$ cat src/rtl/l2_request_arbiter.sv
// l2_request_arbiter
//
// Shares the single L2 tag-stage entry slot between NUM_REQUESTERS core
// request ports and the bus interface's restart path. Each core port owns a
// one-entry holding buffer; restarted (filled) requests normally win, and a
// starvation counter bounds how many consecutive restart wins are allowed
// while any core buffer is waiting. One registered request per cycle is
// presented to the tag stage, and the whole selection path freezes on stall.
//
// Optional feature macro: L2_ARB_PERF_EN enables the two perf-event pulses on
// arb_perf_events; without it the port is tied to zero.
//
// Ports:
//   clk              rising-edge clock
//   reset            asynchronous active-low reset (0 = in reset)
//   req_valid        per-core request valid
//   req_packet       per-core request, core i in bits [i*PKT_W +: PKT_W]
//   req_ready        per-core holding buffer empty
//   restart_valid    restarted request pending
//   restart_packet   restarted request
//   restart_ack      restart taken this cycle (combinational)
//   stall            downstream pipeline stall
//   grant_valid      registered output request valid
//   grant_packet     registered output request
//   grant_is_restart output came from the restart path
//   grant_id         source core index (0 for restarts)
//   arb_perf_events  {core_starved, restart_preempt} single-cycle pulses
//
// Handshakes: a core transfer happens on a rising edge where req_valid[i] and
// req_ready[i] are both 1; req_ready depends only on buffer state, never on
// req_valid or stall. The restart source keeps restart_valid/restart_packet
// stable until a cycle in which restart_ack is 1; the transfer happens on
// that cycle's rising edge.

module l2_request_arbiter #(
  parameter int NUM_REQUESTERS = 4,
  parameter int STARVE_LIMIT   = 8,
  parameter int PKT_W          = 32
) (
  input  logic                                clk,
  input  logic                                reset,
  input  logic [NUM_REQUESTERS-1:0]           req_valid,
  input  logic [NUM_REQUESTERS*PKT_W-1:0]     req_packet,
  output logic [NUM_REQUESTERS-1:0]           req_ready,
  input  logic                                restart_valid,
  input  logic [PKT_W-1:0]                    restart_packet,
  output logic                                restart_ack,
  input  logic                                stall,
  output logic                                grant_valid,
  output logic [PKT_W-1:0]                    grant_packet,
  output logic                                grant_is_restart,
  output logic [$clog2(NUM_REQUESTERS)-1:0]   grant_id,
  output logic [1:0]                          arb_perf_events
);

  localparam int         IDW   = $clog2(NUM_REQUESTERS);
  localparam logic [7:0] LIMIT = 8'(STARVE_LIMIT);

  logic [NUM_REQUESTERS-1:0] occupied;
  logic [PKT_W-1:0]          buf_pkt [NUM_REQUESTERS];
  logic [IDW-1:0]            rr_ptr;
  logic [7:0]                starve_cnt;

  logic                      any_occ;
  logic                      restart_win;
  logic                      core_win;
  logic                      found;
  logic [IDW-1:0]            pick;
  logic [IDW-1:0]            idx;

  // Round-robin scan starting at rr_ptr; the index wraps naturally because
  // NUM_REQUESTERS is a power of two.
  always_comb begin
    pick  = '0;
    found = 1'b0;
    idx   = '0;
    for (int i = 0; i < NUM_REQUESTERS; i++) begin
      idx = rr_ptr + IDW'(i);
      if (!found && occupied[idx]) begin
        found = 1'b1;
        pick  = idx;
      end
    end
  end

  assign any_occ     = |occupied;
  // A restart loses only when cores are waiting and have already been
  // passed over STARVE_LIMIT times in a row.
  assign restart_win = !stall && restart_valid && (!any_occ || (starve_cnt < LIMIT));
  assign core_win    = !stall && !restart_win && found;
  assign restart_ack = restart_win;
  assign req_ready   = ~occupied;

  // Holding-buffer occupancy. Accept needs an empty buffer and dequeue needs
  // a full one, so the two never collide on the same port.
  always_ff @(posedge clk or negedge reset) begin
    if (!reset) begin
      occupied <= '0;
    end else begin
      for (int i = 0; i < NUM_REQUESTERS; i++) begin
        if (req_valid[i] && !occupied[i]) begin
          occupied[i] <= 1'b1;
        end else if (core_win && (pick == IDW'(i))) begin
          occupied[i] <= 1'b0;
        end
      end
    end
  end

  // Buffer payload only matters while occupied, so it carries no reset.
  always_ff @(posedge clk) begin
    for (int i = 0; i < NUM_REQUESTERS; i++) begin
      if (req_valid[i] && !occupied[i]) begin
        buf_pkt[i] <= req_packet[i*PKT_W +: PKT_W];
      end
    end
  end

  // Output grant register; holds its contents while stalled.
  always_ff @(posedge clk or negedge reset) begin
    if (!reset) begin
      grant_valid      <= 1'b0;
      grant_packet     <= '0;
      grant_is_restart <= 1'b0;
      grant_id         <= '0;
    end else if (!stall) begin
      if (restart_win) begin
        grant_valid      <= 1'b1;
        grant_packet     <= restart_packet;
        grant_is_restart <= 1'b1;
        grant_id         <= '0;
      end else if (core_win) begin
        grant_valid      <= 1'b1;
        grant_packet     <= buf_pkt[pick];
        grant_is_restart <= 1'b0;
        grant_id         <= pick;
      end else begin
        grant_valid      <= 1'b0;
        grant_is_restart <= 1'b0;
      end
    end
  end

  // Fairness state: round-robin pointer and consecutive-restart counter.
  always_ff @(posedge clk or negedge reset) begin
    if (!reset) begin
      rr_ptr     <= '0;
      starve_cnt <= '0;
    end else if (restart_win) begin
      if (!any_occ) begin
        starve_cnt <= '0;
      end else if (starve_cnt < LIMIT) begin
        starve_cnt <= starve_cnt + 8'd1;
      end
    end else if (core_win) begin
      rr_ptr     <= pick + IDW'(1);
      starve_cnt <= '0;
    end
  end

`ifdef L2_ARB_PERF_EN
  logic [1:0] perf_q;

  // Pulses line up with the grant they describe. A core winning while a
  // restart is pending can only happen once the counter has saturated.
  always_ff @(posedge clk or negedge reset) begin
    if (!reset) begin
      perf_q <= 2'b00;
    end else begin
      perf_q <= {core_win && restart_valid && (starve_cnt == LIMIT),
                 restart_win && any_occ};
    end
  end

  assign arb_perf_events = perf_q;
`else
  assign arb_perf_events = 2'b00;
`endif

endmodule

$ cat config.mk
export PLATFORM = asap7
export DESIGN_NAME = l2_request_arbiter
export DESIGN_NICKNAME = d
export VERILOG_FILES = /design/src/rtl/l2_request_arbiter.sv
export SDC_FILE = /design/constraint.sdc
export NUM_CORES = 1
export LEC_CHECK = 0
export BUFFER_PORTS_ARGS = -buffer_cell BUFx2_ASAP7_75t_R
export CAP_MARGIN = 40
export CORE_MARGIN = 1.2
export CORE_UTILIZATION = 53
export CORNER = TC
export DETAILED_ROUTE_END_ITERATION = 10
export GPL_TIMING_DRIVEN = 0
export PLACE_DENSITY = 0.78
export SLEW_MARGIN = 20
export SYNTH_ARGS = -nofsm -noshare
export SYNTH_HDL_FRONTEND = slang
export SYNTH_SLANG_ARGS = --single-unit
export TNS_END_PERCENT = 5
$ cat constraint.sdc
# times in ps, capacitances in fF
create_clock -name clk -period 351 [get_ports clk]
set_input_delay 105.3 -clock clk [delete_from_list [all_inputs] [get_ports clk]]
set_output_delay 105.3 -clock clk [all_outputs]
set_load 2 [all_outputs]
Yosys cells after proc, flatten, opt, wreduce, memory -nomap -nowiden. Memories as Yosys holds them, arrays and structs flattened. Cells that the tools add are included.

Memories: 1. Input port bits: 168. Memory bits (writable): 128. Flip-flop bits (word level): 50.

Bitwise operators: 3. Magnitude comparators: 5. Reductions and logical operators: 36. Add/sub/neg operators: 5. Equal/unequal tests: 4. Muxes and demuxes: 43.

Memory list: buf_pkt (depth 4, bits a word 32, read ports 1, clocked after memory_dff 0, wr ports 4, RTL line 60) `logic [PKT_W-1:0] buf_pkt [NUM_REQUESTERS];`.

Operators by type and width (number): $mux W32 (2); $mux W8 (4); $mux W1 (27); $logic_and A1 B1 Y1 (15); $lt A2 B3 Y1 const B (4); $mux W2 (6); $logic_not A1 Y1 (10); $reduce_bool A2 Y1 (5); $add A8 B1 Y8 const B (1); $bmux W1 S2 (4); $lt A8 B4 Y1 const B (1); $reduce_and A2 Y1 (3); $add A2 B1 Y2 const B (2); $add A2 B2 Y2 const B (2); $eq A2 B2 Y1 const B (2); $not A4 Y4 (1); $reduce_or A4 Y1 (1); $ne A3 B2 Y1 const B (1); $eq A2 B1 Y1 const B (1); $logic_not A2 Y1 (1); $not A1 Y1 (2); $logic_or A1 B1 Y1 (1).

Longest topological paths before layout. Gate-level depths: netlist of the first run.

Depth after elaboration: 16. Mapped depth: 9. Mapped depth without buffers: 6.

Worst setup path after synthesis of the first run. OpenSTA, ideal clock, no wires.

Kind: register -> output. From: register occupied[1]. To: output port restart_ack. Data arrival time: 217.5 ps. Cell stages (with the launch flop): 6. Setup slack: 28.2 ps. Cells stage by stage: DFFASRHQNx1 > BUFx4f > AND4x2 > OA211x2 > BUFx6f > BUFx2.

Word-level cells in the longest chain between the ends: 4.

RTL lines: start: declaration (RTL line 59) `logic [NUM_REQUESTERS-1:0] occupied;`; start signal: assignment (RTL line 98) `occupied <= '0;`; start signal: indexed assignment (RTL line 102) `occupied[i] <= 1'b1;`; start signal: indexed assignment (RTL line 104) `occupied[i] <= 1'b0;`; $reduce_or A4 Y1 (RTL line 86) `assign any_occ = |occupied;`; $logic_not A1 Y1; $logic_or A1 B1 Y1 (RTL line 89) `assign restart_win = !stall && restart_valid && (!any_occ || (starve_cnt < LIMIT));`; $logic_and A1 B1 Y1 (RTL line 89); end: declaration (RTL line 47) `output logic restart_ack,`.

No other way between the ends.

Worst setup path in the final report of the first run.
From: register occupied[2]. To: output port restart_ack.

The elaborated chain is that of the path after synthesis.

==> results of run 1 <==
## Yosys cell counts, drive strengths merged, types with 2 or more instances
master | n | share of area (%)
OR3 | 2 | 0.15
AOI21 | 13 | 1.3
AO221 | 21 | 2.6
AO22 | 34 | 3.7
AO32 | 4 | 0.39
OA21 | 4 | 0.34
NAND2 | 48 | 3.5
BUF | 75 | 5.4
AND3 | 47 | 3.4
OAI21 | 6 | 0.59
AND2 | 4 | 0.29
OR4 | 12 | 1.0
INV | 106 | 3.9
DFFASRHQN | 46 | 15
AO21 | 152 | 11
DFFHQN | 128 | 31
NOR2 | 129 | 9.5
OA211 | 23 | 2.2
AO31 | 21 | 4.1
## metal layers
| metal | wire length (um) | part of all wire (%) | global-route usage (%) |
|---|---|---|---|
| M3 | 1250 | 45 | 20.8 |
| M6 | 0 | 0 | 0 |
| M7 | 0 | 0 | 0 |
| M4 | 306 | 11 | 4.15 |
| M2 | 1080 | 38 | 25.2 |
| M5 | 170 | 6.1 | 4.30 |
## power by group through the flow
stage / sequential (mW) / combinational, mW / clock (mW)
6_report: 1.30 / 1.79 / 0.547
5_1_grt: 1.32 / 1.87 / 0.567
4_1_cts: 1.30 / 1.79 / 0.550
3_5_place_dp: 1.32 / 1.77 / 0
3_3_place_gp: 1.32 / 1.76 / 0
2_1_floorplan: 1.30 / 1.47 / 0
## worst max-delay path by stage
stage                      startpoint           to  slack [ps]
final                     occupied[2]  restart_ack         -14
after global routing      occupied[2]  restart_ack         -24
after CTS                 occupied[2]  restart_ack         -27
after detailed placement        stall  restart_ack          -8
after global placement          stall  restart_ack          -8
after floorplan           occupied[1]  restart_ack          28
## layout by cell type (no fill, tap or decap), types with 2 or more instances in the layout
cell            n
BUFx10         19
INVx6           3
DFFHQNx1      128
BUFx6f          5
AO21x2          2
BUFx12f         2
AOI21x1        13
NAND2x1        48
OR3x1           2
BUFx2         259
OA211x2        23
INVx1         106
BUFx3          20
DFFASRHQNx1    46
AO221x1        21
AO31x2         21
BUFx24          2
AO21x1        150
OR4x1          12
TIELOx1         2
OA21x2          4
AND3x1         47
NOR2x1        128
AND2x2          4
AO22x1         33
INVx3           2
AO32x1          4
CKINVDCx5p33    2
OAI21x1         6
TIEHIx1        46
## stage by stage
step	power [mW]	hold slack [ps]	utilization (%)	std cells	TNS, ps
global placement	3.07	56.7	63.0	1246	-7.90
floorplan	2.77	55.0	-	928	0
CTS	3.64	37.7	66.1	1282	-26.9
finish	3.64	39.9	66.0	1281	-13.9
global route	3.75	34.8	66.0	1281	-23.9
detailed placement	3.09	57.7	63.0	1246	-7.87
## cells by family (layout without fill, tap and decap cells)
group	Yosys count	count (layout)	share of synthesized area, %
AO/OA/AOI/OAI	279	279	26.5
AND/OR/NAND/NOR	245	245	18.2
buffers and inverters	181	424	9.27
flip-flops	174	174	45.8
other	2	48	0.0732
XOR/XNOR	1	1	0.134
## state kept, by name (all words and copies together) (netlist names)
signal            count
occupied              4
grant_valid           1
buf_pkt             128
grant_id              2
grant_packet         32
rr_ptr                2
grant_is_restart      1
starve_cnt            4
## final cells by class
class	count	area (sq um)
Buffer	71	6.04
Clock buffer	22	4.86
Clock inverter	10	1.44
Fill cell	1235	75.6
Inverter	106	4.64
Multi-Input combinational cell	525	53.6
Sequential cell	174	54.8
Tap cell	110	3.21
Tie cell	48	2.10
Timing Repair Buffer	215	15.8
## what timing repair did
action / CTS / global route
pin swaps: 1 / 1
hold buffers: 0 / 0
setup endpoints to repair: 1 / 2
setup buffers: 5 / 2
gates resized for setup: 5 / 1
## worst register-to-register path: stages, from the launching register on
cell and delay [ps]:
DFFASRHQNx1 65, BUFx6f 24, BUFx3 23, NAND2x1 13, OA211x2 32, NOR3x1 18
BUFx3 30, BUFx2 33, AND3x1 24, OR4x1 43, AOI21x1 16
==> results.toml, run 1 <==
[status]
status = "finished with violations"
violations = "negative setup slack"

[timing]
slew_viol_final = 0
period_needed_ps = 365
relSlewSlack_pct = 33.2
rsz0062_at_grt = "true"
fin_skew_ps = 5.79
fin_ws_ps = -13.9
hold_violations = 0
finalSetupViolCount = 1
max_freq_ghz = 2.74
tightest_slew_ps = 214
fin_crit_sh_pct = 104

[power_and_ir_drop]
swShare_pct = 36.1
vdd_ir_drop_max_v = 0.00944
net-switching-power_mw = 1.32
clock_power_share_pct = 15.0
p_comb_share_pct = 49.2
p_leak_nw = 109
seq_power_share_pct = 35.8
power.density_nw_per_um2 = 24900
p_int_mw = 2.33

[worst_setup_path]
r2r_end = "grant_packet[23]"
reg2reg_depth = 10
slowest_stage = "DFFASRHQNx1"
required_ps = 246
r2r-start = "occupied[0]"
end_kind = "output pin"
crit_family = "flip-flops"
critPathLaunchType = "flop"
critPathKind = "flop to output pin"
path_buf_inv = 1
r2r_setup_slack_ps = 11
cp_cell_sequence = "AND4x2 > OA211x2 > BUFx6f"
cp_max_fo = 5
slowest_delay_ps = 75
critPathArrivalTime_ps = 260
crit_cells = 3

[placement]
routabilityCongestion = 0.596
placed_area_sq_um = 140
dpl.hpwl_mm = 2.23
io_buffers = 208
pre_cts_slack_ps = -7.87

[global_routing]
grt.overflow.total = 0
track_usage_pct = 11.0
grt_max_degree = 47
grt_pass1_vias = 8310
grt_pass1_wl_mm = 4.20

[clock_tree]
ctsHtreeMaxLevel = 4
cts_buffer_depth = 2
clk_pin_slew_worst_paths_ps = 17
cts_tree = "built"
clock_latency_ps = 85
cts_sinks = 174
root_buffer = "BUFx4"
numCtsBuffers = 17

[final_layout]
antenna_cells = 0
fin_area_sq_um = 147
nets = 1326
drive_gt1_share_pct = 32.2
area_delta_synth_final_pct = 22.6

[synthesis]
synth_cell_types = 33
yosys_warnings = 1
netlist_area_sq_um = 120
syn_avg_cell_area_sq_um = 0.136
synth_flop_cell = "DFFHQNx1"
asyncSetResetFlopFracSynth_pct = 26.4
synth-seq-area-share_pct = 45.8
ys_ff_latch = 174
synth_cells = 882

[drt]
drtPass1Iterations = 4
wirelength_mm = 2.80
route.vias.total = 8848
wire_per_inst_um = 2.19
drt_iter0_drc = 260
route.detailed.drc = 0
ant_nets = 0
via_per_inst = 6.91

[floorplan]
rows = 55
die-area_sq_um = 303
coreArea_sq_um = 222
io-pin-count = 211
die_x_um = 17.4
die_y_um = 17.4
start_util_pct = 53.8

[run]
maxCapViolCount = 0

[min_path]
min-delay-start = "req_packet[103]"
holdCritPathClass = "primary input to flop"
hold_depth = 2
whs_endpoint = "buf_pkt[3][7]"
(Power assumes the default switching activity.)
==> run 2, diff against run 1 <==
--- a/config.mk
+++ b/config.mk
@@ -5,6 +5,7 @@
 export SDC_FILE = /design/constraint.sdc
 export NUM_CORES = 1
 export LEC_CHECK = 0
+export ABC_AREA = 1
 export BUFFER_PORTS_ARGS = -buffer_cell BUFx2_ASAP7_75t_R
 export CAP_MARGIN = 40
 export CORE_MARGIN = 1.2
@@ -12,7 +13,7 @@
 export CORNER = TC
 export DETAILED_ROUTE_END_ITERATION = 10
 export GPL_TIMING_DRIVEN = 0
-export PLACE_DENSITY = 0.78
+export PLACE_DENSITY = 0.77
 export SLEW_MARGIN = 20
 export SYNTH_ARGS = -nofsm -noshare
 export SYNTH_HDL_FRONTEND = slang
==> results.toml, run 2 <==
[clock_tree]
cts_buffer_depth = 2
clock_latency_ps = 90
root_buffer = "BUFx4"
cts_tree = "built"
ctsHtreeMaxLevel = 4
cts_sinks = 174
postCtsHoldBufs = 0
clk_pin_slew_worst_paths_ps = 19
numCtsBuffers = 17

[timing]
finalSetupViolCount = 44
fin_crit_sh_pct = 132
finalSetupTns_ps = -1671
rsz0062_at_grt = "true"
tightest_slew_ps = 247
max_freq_ghz = 2.17
fin_skew_ps = 10.5
relSlewSlack_pct = 22.9
period_needed_ps = 462
fin_ws_ps = -111
hold_violations = 0
slew_viol_final = 0

[synthesis]
synth_area_leaders = "DFFHQNx1 (26%), DFFASRHQNx1 (12%), OAI21x1 (10%)"
synth_flop_cell = "DFFHQNx1"
synth_cells = 1095
syn_avg_cell_area_sq_um = 0.129
synth_cell_types = 33
ys_ff_latch = 174
yosys_warnings = 1
yosysMostFrequentCell = "INVx1"
synth_top_cell_by_area = "DFFHQNx1"
asyncSetResetFlopFracSynth_pct = 26.4
synthTopCellsByCount = "INVx1 (170), NOR2x1 (151), AO21x1 (147)"
synth-seq-area-share_pct = 38.7
synth_top_area_share_pct = 26.4
netlist_area_sq_um = 142

[status]
status = "finished with violations"
violations = "negative setup slack"

[final_layout]
top_regs = "buf_pkt: 128 flops, grant_packet: 32 flops"
layout_commonest_cell = "BUFx2"
largest_reg_flops = 128
area_delta_synth_final_pct = 23.5
nets = 1572
num-fill-cells = 1388
antenna_cells = 0
top_register = "buf_pkt"
drive_gt1_share_pct = 27.9
final_cell_mix = "BUFx2 (243), INVx1 (169), AO21x1 (147), NOR2x1 (146), DFFHQNx1 (128)"

[worst_setup_path]
r2r_setup_slack_ps = -50
cp_max_fo = 7
end_kind = "output pin"
slowest_delay_ps = 65
r2r_end = "grant_packet[19]"
critPathLaunchType = "flop"
crit_family = "simple AND/OR/NAND/NOR gates"
critPathArrivalTime_ps = 357
required_ps = 246
cpMostUsedCell = "NAND2x2"
path_buf_inv = 5
critPathKind = "flop to output pin"
reg2reg_depth = 14
slowest_stage = "DFFASRHQNx1"
cp_cell_sequence = "BUFx12 > INVx11 > NOR2x2 > NOR2x1 > NAND2x2 > INVx3 > NAND2x2 > NAND2x2 > NAND2x2 > NOR2x2 > BUFx6f > BUFx6f"
r2r-start = "rr_ptr[0]"

[run]
maxCapViolCount = 0

[drt]
route.detailed.drc = 0
m2_length_mm = 1.26
m3_wirelength_mm = 1.65
drtPass1Iterations = 3
route.vias.total = 10600
via_per_inst = 6.92
drt_iter0_drc = 113
wl_m4_um = 354
wirelength_mm = 3.44
wire_per_inst_um = 2.24
ant_nets = 0

[floorplan]
die_y_um = 18.7
die-area_sq_um = 351
die_x_um = 18.7
start_util_pct = 54.7
io-pin-count = 211
rows = 59
coreArea_sq_um = 259

[min_path]
whs_endpoint = "buf_pkt[1][27]"
hold_depth = 2
holdCritPathClass = "primary input to flop"
min-delay-start = "req_packet[59]"

[placement]
io_buffers = 208
dpl.hpwl_mm = 2.67
pre_cts_slack_ps = -75.0
routabilityCongestion = 0.576

[global_routing]
track_usage_pct = 11.9
grt.overflow.total = 0
grt_pass1_wl_mm = 5.27
grt_max_degree = 47
grt_pass1_vias = 10200
[run 2: worst max-delay path by stage]
| stage | start | to | slack [ps] | cells past startpoint |
|---|---|---|---|---|
| after floorplan | rr_ptr[0] | restart_ack | -28 | 11 |
| after global placement | rr_ptr[0] | restart_ack | -72 | 12 |
| after detailed placement | rr_ptr[0] | restart_ack | -75 | 12 |
| after CTS | rr_ptr[0] | restart_ack | -103 | 12 |
| after global routing | rr_ptr[0] | restart_ack | -122 | 12 |
| final | rr_ptr[0] | restart_ack | -111 | 12 |
[run 2: routing by layer]
layer	track usage [%]	vias to the layer above	share of wire, %
M7	0	-	0
M6	0	0	0
M5	4.07	0	5.2
M4	3.57	135	10
M3	23.6	671	48
M2	27.1	5699	37
M1	-	4118	-
[run 2: cells by family after synthesis]
group / share of synthesized area [%]
AOI/OAI and AO/OA: 35.0
buffers and inverters: 11.2
and+or+nand+nor: 14.6
DFF: 38.7
xor gates and xnor gates: 0.453
other: 0.0618
[run 2: per-stage QoR]
stage	instances	hold slack (ps)	utilization [%]	area, sq um
floorplan	1141	69.9	-	144
global placement	1467	68.7	62.6	162
detailed placement	1467	69.5	62.6	162
CTS	1529	34.5	66.9	173
global route	1535	29.3	67.5	175
finish	1535	35.2	67.5	175
[run 2: final cells by class]
cell class	count	area, sq um	share of cell area [%]
timing repair inverter	1	0.0583	0.0334
clock inverter	8	0.962	0.551
clock buffer	24	5.38	3.08
inverter	176	8.06	4.61
multi-input combinational	658	71.5	40.9
timing repair buffer	242	18.5	10.6
tap	118	3.44	1.97
sequential	174	54.8	31.3
buffer	86	10.0	5.74
tie	48	2.10	1.20
[run 2: timing repair]
item,4_1_cts,5_1_grt
gates cloned,3,2
setup buffers,27,8
resized for setup,62,27
pin swaps,31,22
setup endpoints to repair,43,46
Power of run 2 is left out: the tool's default activity adds up to more than one toggle a clock period on the data nets, which glitch-free logic cannot reach.
==> run 3, diff against run 2 <==
--- a/config.mk
+++ b/config.mk
@@ -6,14 +6,15 @@
 export NUM_CORES = 1
 export LEC_CHECK = 0
 export ABC_AREA = 1
-export BUFFER_PORTS_ARGS = -buffer_cell BUFx2_ASAP7_75t_R
 export CAP_MARGIN = 40
 export CORE_MARGIN = 1.2
 export CORE_UTILIZATION = 53
 export CORNER = TC
 export DETAILED_ROUTE_END_ITERATION = 10
+export DONT_BUFFER_PORTS = 1
 export GPL_TIMING_DRIVEN = 0
-export PLACE_DENSITY = 0.77
+export PLACE_DENSITY = 0.7
+export SKIP_CTS_REPAIR_TIMING = 1
 export SLEW_MARGIN = 20
 export SYNTH_ARGS = -nofsm -noshare
 export SYNTH_HDL_FRONTEND = slang
==> results.toml, run 3 (synthesis results as in run 2) <==
[status]
status = "finished with violations"
violations = "negative setup slack"

[worst_setup_path]
cp_cell_sequence = "NOR2x1 > NOR2x1 > NAND2x2 > INVx3 > NAND2x2 > NAND2x2 > NAND2x2 > NOR2x2 > BUFx6f"
critPathKind = "flop to output pin"
cp_max_fo = 10
end_kind = "output pin"
crit_family = "simple AND/OR/NAND/NOR gates"
slowest_delay_ps = 89
critPathArrivalTime_ps = 358
path_buf_inv = 2
critPathLaunchType = "flop"
required_ps = 246
slowest_stage = "DFFASRHQNx1"
cpMostUsedCell = "NAND2x2"

[timing]
relSlewSlack_pct = 29.0
hold_violations = 0
period_needed_ps = 463
whs_ps = 11.6
rsz0062_at_grt = "true"
slew_viol_final = 0
max_freq_ghz = 2.16
fin_ws_ps = -112
fin_crit_sh_pct = 132
tightest_slew_ps = 227
finalSetupViolCount = 45
fin_skew_ps = 7.99

[floorplan]
die_x_um = 18.7
coreArea_sq_um = 259
die-area_sq_um = 351
io-pin-count = 211
start_util_pct = 54.7
rows = 59
die_y_um = 18.7

[clock_tree]
clock_latency_ps = 88
cts_tree = "built"
numCtsBuffers = 17
ctsHtreeMaxLevel = 4
cts_buffer_depth = 2
cts_sinks = 174
clk_pin_slew_worst_paths_ps = 20
root_buffer = "BUFx4"

[placement]
placed_area_sq_um = 147
io_buffers = 0
pre_cts_slack_ps = -54.0
dpl.hpwl_mm = 2.59
routabilityCongestion = 0.561
dp.cells = 1259

[min_path]
holdCritPathClass = "primary input to async pin"

[final_layout]
antenna_cells = 0
top_regs = "buf_pkt: 128 flops, grant_packet: 32 flops"
num-fill-cells = 1488
top_register = "buf_pkt"
drive_gt1_share_pct = 13.4
fin_area_sq_um = 155
final_cell_mix = "INVx1 (169), NOR2x1 (148), AO21x1 (147), DFFHQNx1 (128), OAI21x1 (122)"
area_delta_synth_final_pct = 9.86
layout_commonest_cell = "INVx1"
nets = 1338
seqCellArea_sq_um = 54.8
largest_reg_flops = 128
fin_cells = 1301
multi_input_area_sq_um = 71.1

[drt]
ant_nets = 0
drt_iter0_drc = 144
wirelength_mm = 3.30
wire_per_inst_um = 2.54
via_per_inst = 7.28
route.detailed.drc = 0
drtPass1Iterations = 2
route.vias.total = 9477

[run]
maxCapViolCount = 0

[global_routing]
grt_pass1_wl_mm = 4.89
grt_pass1_vias = 8850
track_usage_pct = 11.3
grt_max_degree = 47
grt.overflow.total = 0
run 3: changes by cell type in the layout (fill, tap and decap cells not counted), moves of 3 or more:
| cell | previous run | this run |
|---|---|---|
| BUFx2 | 243 | 43 |
| BUFx3 | 47 | 27 |
| BUFx6f | 21 | 14 |
| BUFx4f | 9 | 4 |
| BUFx12f | 10 | 7 |
| BUFx24 | 4 | 1 |
| INVx5 | 1 | 4 |
| INVx6 | 4 | 1 |
run 3: cell type report:
| type | count | area share, % |
|---|---|---|
| plain buffers | 86 | 5.97 |
| clock buffers | 20 | 2.54 |
| clock inverters | 12 | 1.29 |
| inverters | 176 | 5.14 |
| multi-input cells | 657 | 45.7 |
| flip-flops and latches | 174 | 35.2 |
| well taps | 118 | 2.21 |
| tie cells | 48 | 1.35 |
| repair buffers | 10 | 0.544 |
run 3: path summary, 6_finish.rpt:
kind | from | end | slack (ps) | cells past startpoint
worst max-delay path | occupied[1] | restart_ack | -112 | 9
worst min-delay path | reset | grant_packet[16] | 12 | 1
worst max register to register | occupied[1] | grant_packet[2] | -44 | 12
worst min register to register | buf_pkt[0][12] | buf_pkt[0][12] | 72 | 2
max in group asynchronous | reset | grant_packet[17] | 238 | 1
min in group clk | restart_packet[14] | grant_packet[14] | 19 | 2
run 3: stage by stage:
| stage | setup TNS, ps | util [%] |
|---|---|---|
| final | -1594 | 60.0 |
| after global placement | -1309 | 56.8 |
| after floorplan | -28.3 | - |
| after CTS | -1564 | 59.1 |
| after global routing | -2199 | 60.0 |
| after detailed placement | -1383 | 56.8 |
run 3: layer usage:
layer / wire [um] / share of wire, % / track usage, % / up-vias
M1: - / - / - / 3649
M2: 1230 / 37 / 24.9 / 5165
M3: 1480 / 45 / 20.9 / 523
M4: 353 / 11 / 5.14 / 140
M5: 238 / 7.2 / 5.00 / 0
M6: 0 / 0 / 0 / 0
M7: 0 / 0 / 0 / -
Power of run 3 is left out for the same reason.
